`src/rtl/alu_pkg.sv`:
```
// Shared definitions for the multi-cycle 8-bit ALU front-ends: op codes,
// sequencer state encoding and the per-op operand word count.
package alu_pkg;

  localparam logic [1:0] OP_ADD = 2'b00;
  localparam logic [1:0] OP_SUB = 2'b01;
  localparam logic [1:0] OP_MUL = 2'b10;
  localparam logic [1:0] OP_DIV = 2'b11;

  localparam logic [2:0] ST_IDLE  = 3'd0;
  localparam logic [2:0] ST_START = 3'd1;
  localparam logic [2:0] ST_FEED  = 3'd2;
  localparam logic [2:0] ST_RUN   = 3'd3;
  localparam logic [2:0] ST_DONE  = 3'd4;

  // Divide loads A, Q, M; the other ops load Q, M and the ALU zeroes A itself.
  function automatic logic [1:0] words_for_op(input logic [1:0] op);
    return (op == OP_DIV) ? 2'd3 : 2'd2;
  endfunction

endpackage

```
`src/rtl/alu_outbus_capture.sv`:
```
// Two-deep history of the ALU result bus: h1 is last cycle's outbus, h0 the
// cycle before that. Clear wins over shift so a new operation starts from zeros.
module alu_outbus_capture (
  input  logic       clk,
  input  logic       reset,
  input  logic       clear,
  input  logic       shift,
  input  logic [7:0] outbus,
  output logic [7:0] h0,
  output logic [7:0] h1
);

  // NOTE: non-blocking assignments make h0 take the old h1, not this cycle's outbus.
  always_ff @(posedge clk or negedge reset) begin
    if (!reset) begin
      h0 <= 8'h00;
      h1 <= 8'h00;
    end else if (clear) begin
      h0 <= 8'h00;
      h1 <= 8'h00;
    end else if (shift) begin
      h1 <= outbus;
      h0 <= h1;
    end
  end

endmodule

```
`src/rtl/alu_operand_sequencer.sv`:
```
// Request/response front-end for the multi-cycle ALU: pulses BEGIN, serialises
// the operand words onto inbus, and returns the two result words seen before END.
module alu_operand_sequencer #(
  parameter int FEED_DELAY     = 1,
  parameter int TIMEOUT_CYCLES = 64
) (
  input  logic       clk,
  input  logic       reset,
  input  logic       req_valid,
  output logic       req_ready,
  input  logic [1:0] req_op,
  input  logic [7:0] req_a,
  input  logic [7:0] req_q,
  input  logic [7:0] req_m,
  output logic       alu_begin,
  output logic [1:0] alu_op_code,
  output logic [7:0] alu_inbus,
  input  logic [7:0] alu_outbus,
  input  logic       alu_end,
  output logic       rsp_valid,
  input  logic       rsp_ready,
  output logic [7:0] rsp_hi,
  output logic [7:0] rsp_lo,
  output logic       rsp_timeout,
  output logic       busy
);
  import alu_pkg::*;

  localparam int WD_W = $clog2(TIMEOUT_CYCLES + 1);
  localparam int FC_W = $clog2(FEED_DELAY + 4);

  logic [2:0]      state;
  logic [1:0]      op;
  logic [7:0]      word_a, word_q, word_m;
  logic [FC_W-1:0] feed_cnt;
  logic [FC_W-1:0] feed_last;
  logic [WD_W-1:0] wd;
  logic            wd_expire;
  logic            feeding;
  logic [1:0]      slot;
  logic [7:0]      h0, h1;

  alu_outbus_capture u_capture (
    .clk    (clk),
    .reset  (reset),
    .clear  (state == ST_START),
    .shift  ((state == ST_FEED) || (state == ST_RUN)),
    .outbus (alu_outbus),
    .h0     (h0),
    .h1     (h1)
  );

  assign feed_last = FC_W'(FEED_DELAY) + FC_W'(words_for_op(op)) - FC_W'(1);
  assign feeding   = (state == ST_FEED) && (feed_cnt >= FC_W'(FEED_DELAY));
  // Non-divide ops skip the A slot, so their first word maps to Q.
  assign slot      = 2'(feed_cnt - FC_W'(FEED_DELAY)) + ((op == OP_DIV) ? 2'd0 : 2'd1);
  // wd is 0 on START+1, so it holds TIMEOUT_CYCLES-1 on the last allowed cycle.
  assign wd_expire = (wd == WD_W'(TIMEOUT_CYCLES - 1));

  // NOTE: default assignment first so no path leaves alu_inbus unassigned (no latch).
  always_comb begin
    alu_inbus = 8'h00;
    if (feeding) begin
      case (slot)
        2'd0:    alu_inbus = word_a;
        2'd1:    alu_inbus = word_q;
        default: alu_inbus = word_m;
      endcase
    end
  end

  assign req_ready   = reset && (state == ST_IDLE);
  assign busy        = (state != ST_IDLE);
  assign alu_begin   = (state == ST_START);
  assign alu_op_code = busy ? op : 2'b00;
  assign rsp_valid   = (state == ST_DONE);

  always_ff @(posedge clk or negedge reset) begin
    if (!reset) begin
      state       <= ST_IDLE;
      op          <= 2'b00;
      word_a      <= 8'h00;
      word_q      <= 8'h00;
      word_m      <= 8'h00;
      feed_cnt    <= '0;
      wd          <= '0;
      rsp_hi      <= 8'h00;
      rsp_lo      <= 8'h00;
      rsp_timeout <= 1'b0;
    end else begin
      case (state)
        ST_IDLE: begin
          if (req_valid) begin
            op     <= req_op;
            word_a <= req_a;
            word_q <= req_q;
            word_m <= req_m;
            state  <= ST_START;
          end
        end
        ST_START: begin
          wd       <= '0;
          feed_cnt <= '0;
          state    <= ST_FEED;
        end
        ST_FEED, ST_RUN: begin
          wd <= wd + 1'b1;
          if (state == ST_FEED) begin
            feed_cnt <= feed_cnt + 1'b1;
            if (feed_cnt == feed_last) state <= ST_RUN;
          end
          // END may arrive while still feeding; it also beats a same-cycle timeout.
          if (alu_end) begin
            rsp_hi      <= h0;
            rsp_lo      <= h1;
            rsp_timeout <= 1'b0;
            state       <= ST_DONE;
          end else if (wd_expire) begin
            rsp_hi      <= 8'h00;
            rsp_lo      <= 8'h00;
            rsp_timeout <= 1'b1;
            state       <= ST_DONE;
          end
        end
        ST_DONE: begin
          if (rsp_ready) state <= ST_IDLE;
        end
        default: state <= ST_IDLE;
      endcase
    end
  end

endmodule

```
`config.mk`:
```
export PLATFORM = ihp-sg13g2
export DESIGN_NAME = alu_operand_sequencer
export DESIGN_NICKNAME = d
export VERILOG_FILES = /design/src/rtl/alu_pkg.sv /design/src/rtl/alu_outbus_capture.sv /design/src/rtl/alu_operand_sequencer.sv
export SDC_FILE = /design/constraint.sdc
export NUM_CORES = 1
export LEC_CHECK = 0
export ABC_AREA = 1
export BUFFER_PORTS_ARGS = -buffer_cell sg13g2_buf_2
export CAP_MARGIN = 20
export CORE_ASPECT_RATIO = 1.25
export CORE_MARGIN = 25
export CORE_UTILIZATION = 59
export CTS_BUF_LIST = sg13g2_buf_16
export DETAILED_ROUTE_END_ITERATION = 6
export GPL_TIMING_DRIVEN = 0
export HOLD_SLACK_MARGIN = 0.08
export PLACE_DENSITY = 0.94
export RECOVER_POWER = 50
export SLEW_MARGIN = 20
export SYNTH_ARGS = -nofsm -noshare
export SYNTH_HDL_FRONTEND = slang
export SYNTH_HIERARCHICAL = 1
export SYNTH_SLANG_ARGS = --single-unit
```
`constraint.sdc`:
```
create_clock -name clk -period 2.2 [get_ports clk]
set_input_delay 0.33 -clock clk [delete_from_list [all_inputs] [get_ports clk]]
set_output_delay 0.33 -clock clk [all_outputs]
set_load 0.02 [all_outputs]
```
; Word level (Yosys, flattened, before mapping)
; Cells that the tools add are included.
[totals]
regBits = 72
in_bits = 39
out_inout_bits = 31
word_cells = 70
[classes]
add_sub_neg = 6
order_cmp = 1
n_eq_ne = 13
muxes = 24
n_reduce_logical = 14
[op_table]
columns = cell, n
row1 = 8-bit 2-to-1 mux, 8
row2 = 3-bit 2-to-1 mux, 7
row3 = 8-bit one-hot mux with 2 select lines, 1
row4 = 7-bit one-hot mux with 2 select lines, 1
row5 = 3-bit one-hot mux with 4 select lines, 1
row6 = "4-bit != test, second input constant", 2
row7 = "7-bit by 1-bit adder with 7-bit output, second input constant", 1
row8 = "7-bit by 6-bit == test with 1-bit output, second input constant", 1
row9 = "3-bit by 2-bit == test with 1-bit output, second input constant", 2
row10 = 3-bit one-hot mux with 2 select lines, 1
row11 = 2-bit AND reduction, 3
row12 = 2-bit nonzero test, 3
row13 = 1-bit 2-to-1 mux, 4
row14 = "2-bit != test, second input constant", 2
row15 = 4-bit AND reduction, 1
row16 = "1-bit by 2-bit adder with 3-bit output, first input constant", 1
row17 = "3-bit by 1-bit adder with 3-bit output, second input constant", 1
row18 = "3-bit by 1-bit == test with 1-bit output, second input constant", 1
row19 = 3-bit == test, 1
row20 = "3-bit == test, second input constant", 1
row21 = "3-bit by 1-bit greater-or-equal comparator with 1-bit output, second input constant", 1
row22 = 3-bit zero test, 1
row23 = 3-bit nonzero test, 1
row24 = "3-bit by 1-bit subtractor with 3-bit output, second input constant", 1
row25 = other kinds (10), 11

; Longest topological paths before layout
; Gate-level depths: netlist of run 1.
[depth]
word_depth = 10
mapped_depth = 8
depth_no_buf = 7

; Hierarchy
; Netlist of run 1, hierarchy kept.
[modules_own_cells]
columns = mod, instances, cells_per_inst, area_each_um2, seq_area_each_um2
row1 = alu_operand_sequencer, 1, 251, 4610.1, 2743.4
row2 = alu_outbus_capture, 1, 70, 1242.9, 783.8

; Least setup slack after synthesis of run 1
; Ideal clock, no wire load.
[synth_path]
path_type = reg2out
startpoint = register state[1]
endpoint = output alu_inbus[0]
arrival_time_ps = 981
required_time_ps = 1870
slack_ps = 889
stages_incl_launch_ff = 9
path_buffers = 1
cell_sequence = dfrbpq_1 inv_1 nor2_1 inv_2 nor2_1 inv_1 a21o_1 buf_4 a21oi_1
[synth_between]
elab_chain_cells = 3
[synth_lines]
columns = item, line
row1 = from (decl), alu_operand_sequencer.sv:32  ; logic [2:0] state;
row2 = from (signal assigned), alu_operand_sequencer.sv:80  ; state <= ST_IDLE;
row3 = from (signal assigned), alu_operand_sequencer.sv:98  ; state <= ST_START;
row4 = from (signal assigned), alu_operand_sequencer.sv:104  ; state <= ST_FEED;
row5 = 3-bit by 2-bit == test with 1-bit output, alu_operand_sequencer.sv:54  ; assign feeding = (state == ST_FEED) && (feed_cnt >= FC_W'(FEED_DELAY));
row6 = 1-bit logical AND, alu_operand_sequencer.sv:54
row7 = 8-bit 2-to-1 mux, alu_operand_sequencer.sv:63  ; if (feeding) begin
row8 = to (decl), alu_operand_sequencer.sv:17  ; output logic [7:0] alu_inbus,
; Every way passes these cells.

; Worst setup path in the final report of run 1
[layout_path]
startpoint = register feed_cnt[0]
endpoint = output alu_inbus[0]
[layout_between]
elab_chain_cells = 5
elab_cells_between_ends = 8
classes_between = add/sub (2) / order compare (1) / eq/ne (1) / mux (2) / reduce/logical (2)
[layout_lines]
columns = item, line
row1 = from (decl), alu_operand_sequencer.sv:35  ; logic [FC_W-1:0] feed_cnt;
row2 = from (signal assigned), alu_operand_sequencer.sv:109  ; feed_cnt <= feed_cnt + 1'b1;
row3 = 2-bit by 1-bit subtractor with 2-bit output, alu_operand_sequencer.sv:56  ; assign slot = 2'(feed_cnt - FC_W'(FEED_DELAY)) + ((op == OP_DIV) ? 2'd0 : 2'd1);
row4 = 2-bit by 1-bit adder with 2-bit output, alu_operand_sequencer.sv:56
row5 = 2-bit by 1-bit == test with 1-bit output / 2-bit zero test (equally long branches), alu_operand_sequencer.sv:64  ; case (slot)
row6 = 8-bit one-hot mux with 2 select lines, alu_operand_sequencer.sv:64
row7 = 8-bit 2-to-1 mux (*), alu_operand_sequencer.sv:63
; Every way passes the cells marked *; elsewhere a longest branch is shown, timed or not.

==> results of run 1 <==
## power groups by stage
| stage | Sequential, uW | Combinational, uW | Clock, uW |
|---|---|---|---|
| CTS | 2740 | 1490 | 1570 |
| detailed placement | 2740 | 1460 | 0 |
| global placement | 2720 | 1350 | 0 |
| global route | 2780 | 1610 | 1630 |
| floorplan | 2740 | 925 | 0 |
| finish | 2740 | 1460 | 1560 |
## through the flow
step,power [uW],util [%],hold WS [ps],worst slack (ps),std cells
2_1_floorplan,3670,-,264,889,321
3_3_place_gp,4070,66.9,274,443,390
3_5_place_dp,4210,68.5,280,589,411
4_1_cts,5800,76.9,284,341,436
5_1_grt,6020,76.4,293,164,436
6_report,5770,76.4,286,318,436
## cell families after synthesis
logic type      count (synthesis)
compound gates                 57
xor+xnor                        1
buf+inv                        48
flops                          72
mux                            24
simple gates                  119
## cells in the final DEF (no fill, tap or decap)
cell and instances:
inv_1 43, buf_4 3, a22oi_1 8, nor2_2 2
nand2_1 63, nand3_1 19, nor2b_1 2, buf_16 17
nor2b_2 1, buf_2 53, inv_2 2, or2_2 1
mux2_1 24, o21ai_1 19, xnor2_1 1, dfrbpq_1 72
nor3_1 5, a21o_1 3, buf_8 3, nand2_2 1
nor2_1 19, nand2b_1 1, nor3_2 1, a21oi_2 1
inv_4 1, buf_1 41, and2_1 2, a21oi_1 26
nand4_1 2
## layout make-up
cell class | count | area (um^2) | share of cell area (%)
inverters | 38 | 216 | 2.92
plain buffers | 10 | 147 | 1.99
clock inverters | 8 | 43.5 | 0.588
clock buffers | 17 | 771 | 10.4
flip-flops and latches | 72 | 3530 | 47.7
repair buffers | 90 | 746 | 10.1
multi-input cells | 201 | 1950 | 26.4
## critical path, cell delays in order (launching register included)
cell and delay (ps):
dfrbpq_1 220, inv_4 40, nand3_1 120, xnor2_1 180, buf_1 200, nor2b_2 240
nand2_1 110, a21oi_1 110, buf_2 120
## sequential cells by signal, summed over array words and instances, names as in the netlist
name and count:
state 3, word_a 8, op 2, rsp_timeout 1, u_capture/h0 8, rsp_hi 8
feed_cnt 3, word_m 8, u_capture/h1 8, rsp_lo 8, wd 7, word_q 8
## layer usage
layer	up-vias	GRT usage, %	routed length, um
Metal3	80	11.3	5230
Metal5	-	0	3
Metal2	1263	21.7	6970
Metal4	2	0.0203	384
Metal1	1351	-	-
## final timing paths
kind                           endpoint  depth (start not counted)  slack (ps)
max                        alu_inbus[0]                          8         320
min                           rsp_hi[4]                          2         290
max reg2reg                   word_m[6]                          9         510
min reg2reg                   rsp_hi[4]                          2         290
max in group asynchronous     word_a[2]                          4        1150
min in group asynchronous         wd[5]                          2         450
==> results.toml, run 1 <==
[logic_synthesis]
synth-simple-area-share_pct = 16.3
synth_comb_area_leader = "simple AND/OR/NAND/NOR gates"
synth-xor-area-share_pct = 0.248
synth_most_common_cell = "dfrbpq_1"
synth_top_cell_area_share_pct = 60.3
yosys_warnings = 4
synth_cells = 321
synth.distinct_cells = 28
synth.largest_area_cell = "dfrbpq_1"
ys_seq_area_share_pct = 60.3
ys_ff_latch = 72
syn_area_um2 = 5850
synth.area.top_cells = "dfrbpq_1, nand2_1, mux2_1"
synthMuxAreaShare_pct = 7.44
synth_compound_area_share_pct = 9.36
syn_nets = 360
synth-main-ff-cell = "dfrbpq_1"
avgSynthCellArea_um2 = 18.2
yosys-top-cells-count = "dfrbpq_1, nand2_1, inv_1, a21oi_1, mux2_1"

[timing]
drv_fanout = 1
relSlewSlack_pct = 79.0
drv_slew = 0
finalCritPeriodShare_pct = 85.5
period_needed_ps = 1880
setup_viol_count_final = 0
grt_setup_unrepaired = "no"
tns_ps = 0
timing.fmax_mhz = 531
tightest_slew_ps = 526
clock_skew_ps = 4.31
hold_viol = 0

[clock_tree]
htreeDepth = 4
cts_resized = 0
cts_tree = "done"
numCtsBuffers = 17
clkTransAtPathRegs_ps = 20
cts_sinks = 72
postCtsSetupBuffers = 0
cts-root-buf = "buf_16"
ctsHoldBuffers = 0
insertion_delay_ps = 210
cts.path.max_buffers = 2

[worst_setup_path]
r2r-start = "state[0]"
cp_max_fo = 8
endpoint_kind = "output pin"
required_ps = 1870
crit_path_start_kind = "flip-flop"
worst_ep_arrival_time_ps = 1550
crit_type = "flip-flop to output pin"
crit_path_start = "feed_cnt[0]"

[power]
power_density_nw_per_um2 = 779
power_switching_uw = 1520
power_leakage_uw = 0.201
combPwrFrac_pct = 25.4
seqPwrFrac_pct = 47.5
p_clk_share_pct = 27.1
internal-power_uw = 4240
p_sw_share_pct = 26.4
ir_drop_mv = 5.74

[routing]
drt_iter0_drc = 225
num_vias = 2696
wl_per_cell_um = 28.9
antenna_left = 0
routed_via_density = 6.18
drtPass1Iterations = 4
totalWireLength_um = 12600
drc = 0

[die]
nWellTaps = 0
initial_utilization_pct = 60.5
row_count = 29
die_w_um = 139
die_h_um = 161
die_area_um2 = 22400
core_area_um2 = 9680
ios = 70

[placed_design]
dp_hpwl_um = 9620
io_buffers = 69
placed_area_um2 = 6630
gp_congestion = 0.559

[job]
max-cap-violations = 0

[finish]
area_delta_synth_final_pct = 26.4
antennaDiodeCount = 0
drive_gt1_share_pct = 19.7
nFillCells = 403
fin_area_um2 = 7400
nets = 469

[global_routing]
antenna_found_initial = 0
gr-total-overflow = 0
grt_usage_pct = 7.95
grt_pass1_vias = 2759
grt_pass1_wl_um = 19500
grt_start_max_net_pins = 17

[worst_hold_path]
hold_class = "flip-flop to flip-flop"
min_from = "u_capture/h0[4]"

[status]
violations = "max-fanout violations"
outcome = "complete, but fails checks"
Power figures use the tool's default switching activity.
==> run 2: changes to the inputs <==
Settings changed: PLACE_DENSITY 0.94 to 0.93.
==> results.toml, run 2 (synthesis gave the netlist of run 1 again) <==
[status]
outcome = "complete, but fails checks"
violations = "max-fanout violations"

[timing]
drv_fanout = 1
tns_ps = 0
finalCritPeriodShare_pct = 84.9
grt_setup_unrepaired = "no"
relSlewSlack_pct = 79.7
drv_slew = 0
hold_viol = 0
clock_skew_ps = 9.00
hold_ws_ps = 285
tightest_slew_ps = 508
setup_viol_count_final = 0
timing.fmax_mhz = 535
period_needed_ps = 1870

[clock_tree]
htreeDepth = 4
cts_tree = "done"
cts_sinks = 72
cts_resized = 0
ctsHoldBuffers = 0
numCtsBuffers = 17
postCtsSetupBuffers = 0
clkTransAtPathRegs_ps = 20
insertion_delay_ps = 210
cts-root-buf = "buf_16"
cts.path.max_buffers = 2

[worst_setup_path]
crit_path_start_kind = "flip-flop"
crit_type = "flip-flop to output pin"
endpoint_kind = "output pin"
r2r-start = "state[0]"
crit_path_start = "feed_cnt[0]"
required_ps = 1870
worst_ep_arrival_time_ps = 1540
cp_max_fo = 8

[die]
initial_utilization_pct = 60.5
die_h_um = 161
row_count = 29
die_area_um2 = 22400
die_w_um = 139
core_area_um2 = 9680
ios = 70
nWellTaps = 0

[finish]
area_delta_synth_final_pct = 26.6
final_util_pct = 76.5
nets = 469
drive_gt1_share_pct = 20.2
register_area_um2 = 3530
multiInputGateArea_um2 = 1950
antennaDiodeCount = 0
mostFrequentLayoutCells = "dfrbpq_1, nand2_1, buf_2, inv_1, buf_1"
nFillCells = 368
final_common_cell = "dfrbpq_1"
fin_cells = 436

[routing]
wl_per_cell_um = 29.1
routed_via_density = 6.13
totalWireLength_um = 12700
drt_iter0_drc = 187
drc = 0
antenna_left = 0
num_vias = 2674
drtPass1Iterations = 4

[global_routing]
gr-total-overflow = 0
grt_pass1_vias = 2764
antenna_found_initial = 0
grt_start_max_net_pins = 17
top_usage_layer = "Metal2"
grt_util_metal2_pct = 21.0
grt_pass1_wl_um = 19500
grt_use_metal3_pct = 11.8
grtUsagemetal4_pct = 0.0407
grt_usage_pct = 7.93

[worst_hold_path]
min_from = "u_capture/h0[5]"
hold_class = "flip-flop to flip-flop"

[power]
ir_drop_mv = 8.14
power_uw = 5770
power_leakage_uw = 0.208
power_density_nw_per_um2 = 778

[placed_design]
place_inst = 411
gp_congestion = 0.557
dp_hpwl_um = 9310
io_buffers = 69

[job]
max-cap-violations = 0
## run 2: worst paths after layout
check / endpoint / slack, ps / cells after the start
hold reg to reg: rsp_hi[5] / 280 / 2
min in group asynchronous: word_q[5] / 620 / 3
setup reg to reg: word_q[0] / 550 / 9
hold / removal: rsp_hi[5] / 280 / 2
max in group asynchronous: feed_cnt[1] / 1210 / 4
setup / recovery: alu_inbus[7] / 330 / 8
## run 2: power breakdown
group | total [uW] | switching, uW | internal [uW]
sequential | 2730 | 205 | 2520
combinational | 1480 | 875 | 600
clock | 1570 | 442 | 1120
## run 2: final cells by class
| class | count | area share [%] |
|---|---|---|
| Buffer | 10 | 2.08 |
| Timing Repair Buffer | 90 | 10.1 |
| Clock buffer | 17 | 10.4 |
| Inverter | 38 | 2.91 |
| Clock inverter | 8 | 0.588 |
| Sequential cell | 72 | 47.6 |
| Multi-Input combinational cell | 201 | 26.3 |
## run 2: critical path: stages, from the launching register on
cell and delay (ps):
dfrbpq_1 220, inv_4 40, nand3_1 120, xnor2_1 170
buf_1 190, nor2b_2 230, nand2_1 120, a21oi_1 110
buf_2 120
## run 2: layer usage
metal	part of all wire, %	vias to the layer above	wire [um]
Metal2	55	1258	6940
Metal1	-	1347	-
Metal5	0	-	0
Metal3	42	69	5360
Metal4	2.9	0	363
## run 2: per-stage QoR
stage	instance area [um^2]	setup slack, ps
3_3_place_gp	6480	443
3_5_place_dp	6630	580
4_1_cts	7450	331
6_report	7410	332
5_1_grt	7410	194
2_1_floorplan	5850	889
==> run 3: changes to the inputs <==
Settings changed: CORE_UTILIZATION 59 to 49, PLACE_DENSITY 0.93 to 0.83.
Clock period 2.2 ns to 1.7 ns, I/O delays scaled along.
==> results.toml, run 3 (synthesis gave the netlist of run 1 again) <==
[clock_tree]
cts-root-buf = "buf_16"
ctsHoldBuffers = 0
numCtsBuffers = 17
cts_tree = "done"
cts.path.max_buffers = 2
clkTransAtPathRegs_ps = 20
htreeDepth = 4
cts_sinks = 72
insertion_delay_ps = 210

[timing]
timing.fmax_mhz = 634
hold_ws_ps = 224
tns_ps = 0
hold_viol = 0
tightest_slew_ps = 502
setup_viol_count_final = 0
clock_skew_ps = 3.18
period_needed_ps = 1580
finalCritPeriodShare_pct = 92.9
drv_fanout = 1
relSlewSlack_pct = 80.0
drv_slew = 0
grt_setup_unrepaired = "no"
fin_ws_ps = 121

[routing]
num_vias = 2693
wl_per_cell_um = 27.9
drt-metal2-wl_um = 6380
routed-wl-metal3_um = 5750
drt_iter0_drc = 256
route.metal4.wl_um = 374
routed_via_density = 6.01
drc = 0
drtPass1Iterations = 4
antenna_left = 0
totalWireLength_um = 12500

[worst_setup_path]
r2r_slack_ps = 120
crit_path_start_kind = "flip-flop"
reg2reg_to = "word_q[0]"
cp_max_fo = 8
ff2ff_path_depth = 9
required_ps = 1790
worst_ep_arrival_time_ps = 1670
r2r-start = "state[0]"
crit_type = "flip-flop to flip-flop"
endpoint_kind = "flip-flop"

[finish]
antennaDiodeCount = 0
drive_gt1_share_pct = 21.2
fin_area_um2 = 7530
final_common_cell = "dfrbpq_1"
nets = 481
area_delta_synth_final_pct = 28.7
mostFrequentLayoutCells = "dfrbpq_1, nand2_1, buf_2, buf_1, inv_1"

[die]
die_w_um = 148
initial_utilization_pct = 51.5
nWellTaps = 0
ios = 70
core_area_um2 = 11400
die_h_um = 172
die_area_um2 = 25400
row_count = 31

[global_routing]
grt_pass1_wl_um = 19100
gr-total-overflow = 0
grt_usage_pct = 6.95
antenna_found_initial = 0
grt_pass1_vias = 2732
grt_start_max_net_pins = 17

[placed_design]
placed_area_um2 = 6630
io_buffers = 69
dpl_worst_slack_ps = 128
dp_hpwl_um = 9410
gp_congestion = 0.564

[worst_hold_path]
min_from = "alu_outbus[5]"
hold_class = "primary input to flip-flop"
holdPathStages = 3
hold_end = "u_capture/h1[5]"

[power]
power_leakage_uw = 0.299
power_density_nw_per_um2 = 1010
ir_drop_mv = 13.3

[status]
violations = "max-fanout violations"
outcome = "complete, but fails checks"

[job]
max-cap-violations = 0
==> run 3: cell types whose count changed in the layout (fill, tap and decap cells not counted) <==
cell / change
a21oi_1: -1
a21oi_2: +1
buf_1: +10
buf_2: +1
buf_8: +1
dfrbpq_1: -1
dfrbpq_2: +1
inv_1: -1
inv_2: +1
nor2_1: -2
nor2_2: +2
==> run 3: layout make-up <==
| cell class | instances | area, um^2 |
|---|---|---|
| clock inverter | 8 | 43.5 |
| multi-input combinational | 201 | 1960 |
| inverter | 38 | 218 |
| timing repair buffer | 102 | 853 |
| sequential | 72 | 3530 |
| buffer | 10 | 154 |
| clock buffer | 17 | 771 |
| fill | 536 | 3830 |
==> run 3: worst max-delay path by stage <==
stage	startpoint	endpoint	slack [ps]	cells after the start
after floorplan	state[1]	alu_inbus[0]	460	8
after global placement	reset	req_ready	70	3
after detailed placement	state[0]	word_a[7]	130	9
after CTS	feed_cnt[0]	alu_inbus[0]	50	9
after global routing	feed_cnt[0]	alu_inbus[1]	0.6	9
final	state[0]	word_q[0]	120	9
==> run 3: through the flow <==
stage               total power, uW  util, %  cells
global placement               5300     57.0    390
global route                   7960     66.3    448
finish                         7600     66.3    448
floorplan                      4740        -    321
detailed placement             5430     58.4    411
CTS                            7540     65.8    440
==> run 3: where the power goes <==
group          internal, uW  total, uW  switching [uW]
clock network          1450       2030             571
registers              3270       3530             267
logic                   882       2040            1150
==> run 3: worst max-delay path, stage by stage, from the launching register on <==
cell	delay (ps)
dfrbpq_1	200
nor2_1	60
inv_1	80
nor2_1	220
nand2_1	120
buf_4	110
buf_2	150
buf_4	110
buf_1	200
mux2_1	190
==> run 3: what timing repair did <==
item                       in CTS  in global routing
pin swaps                       1                  2
resized for setup               2                  7
setup buffers                   4                  8
setup endpoints to repair       8                 15
==> run 3: per-layer routing <==
| metal | global-route usage [%] | part of all wire (%) | vias up |
|---|---|---|---|
| Metal1 | - | - | 1371 |
| Metal2 | 17.8 | 51 | 1253 |
| Metal3 | 10.8 | 46 | 69 |
| Metal4 | 0 | 3.0 | 0 |
| Metal5 | 0 | 0 | - |
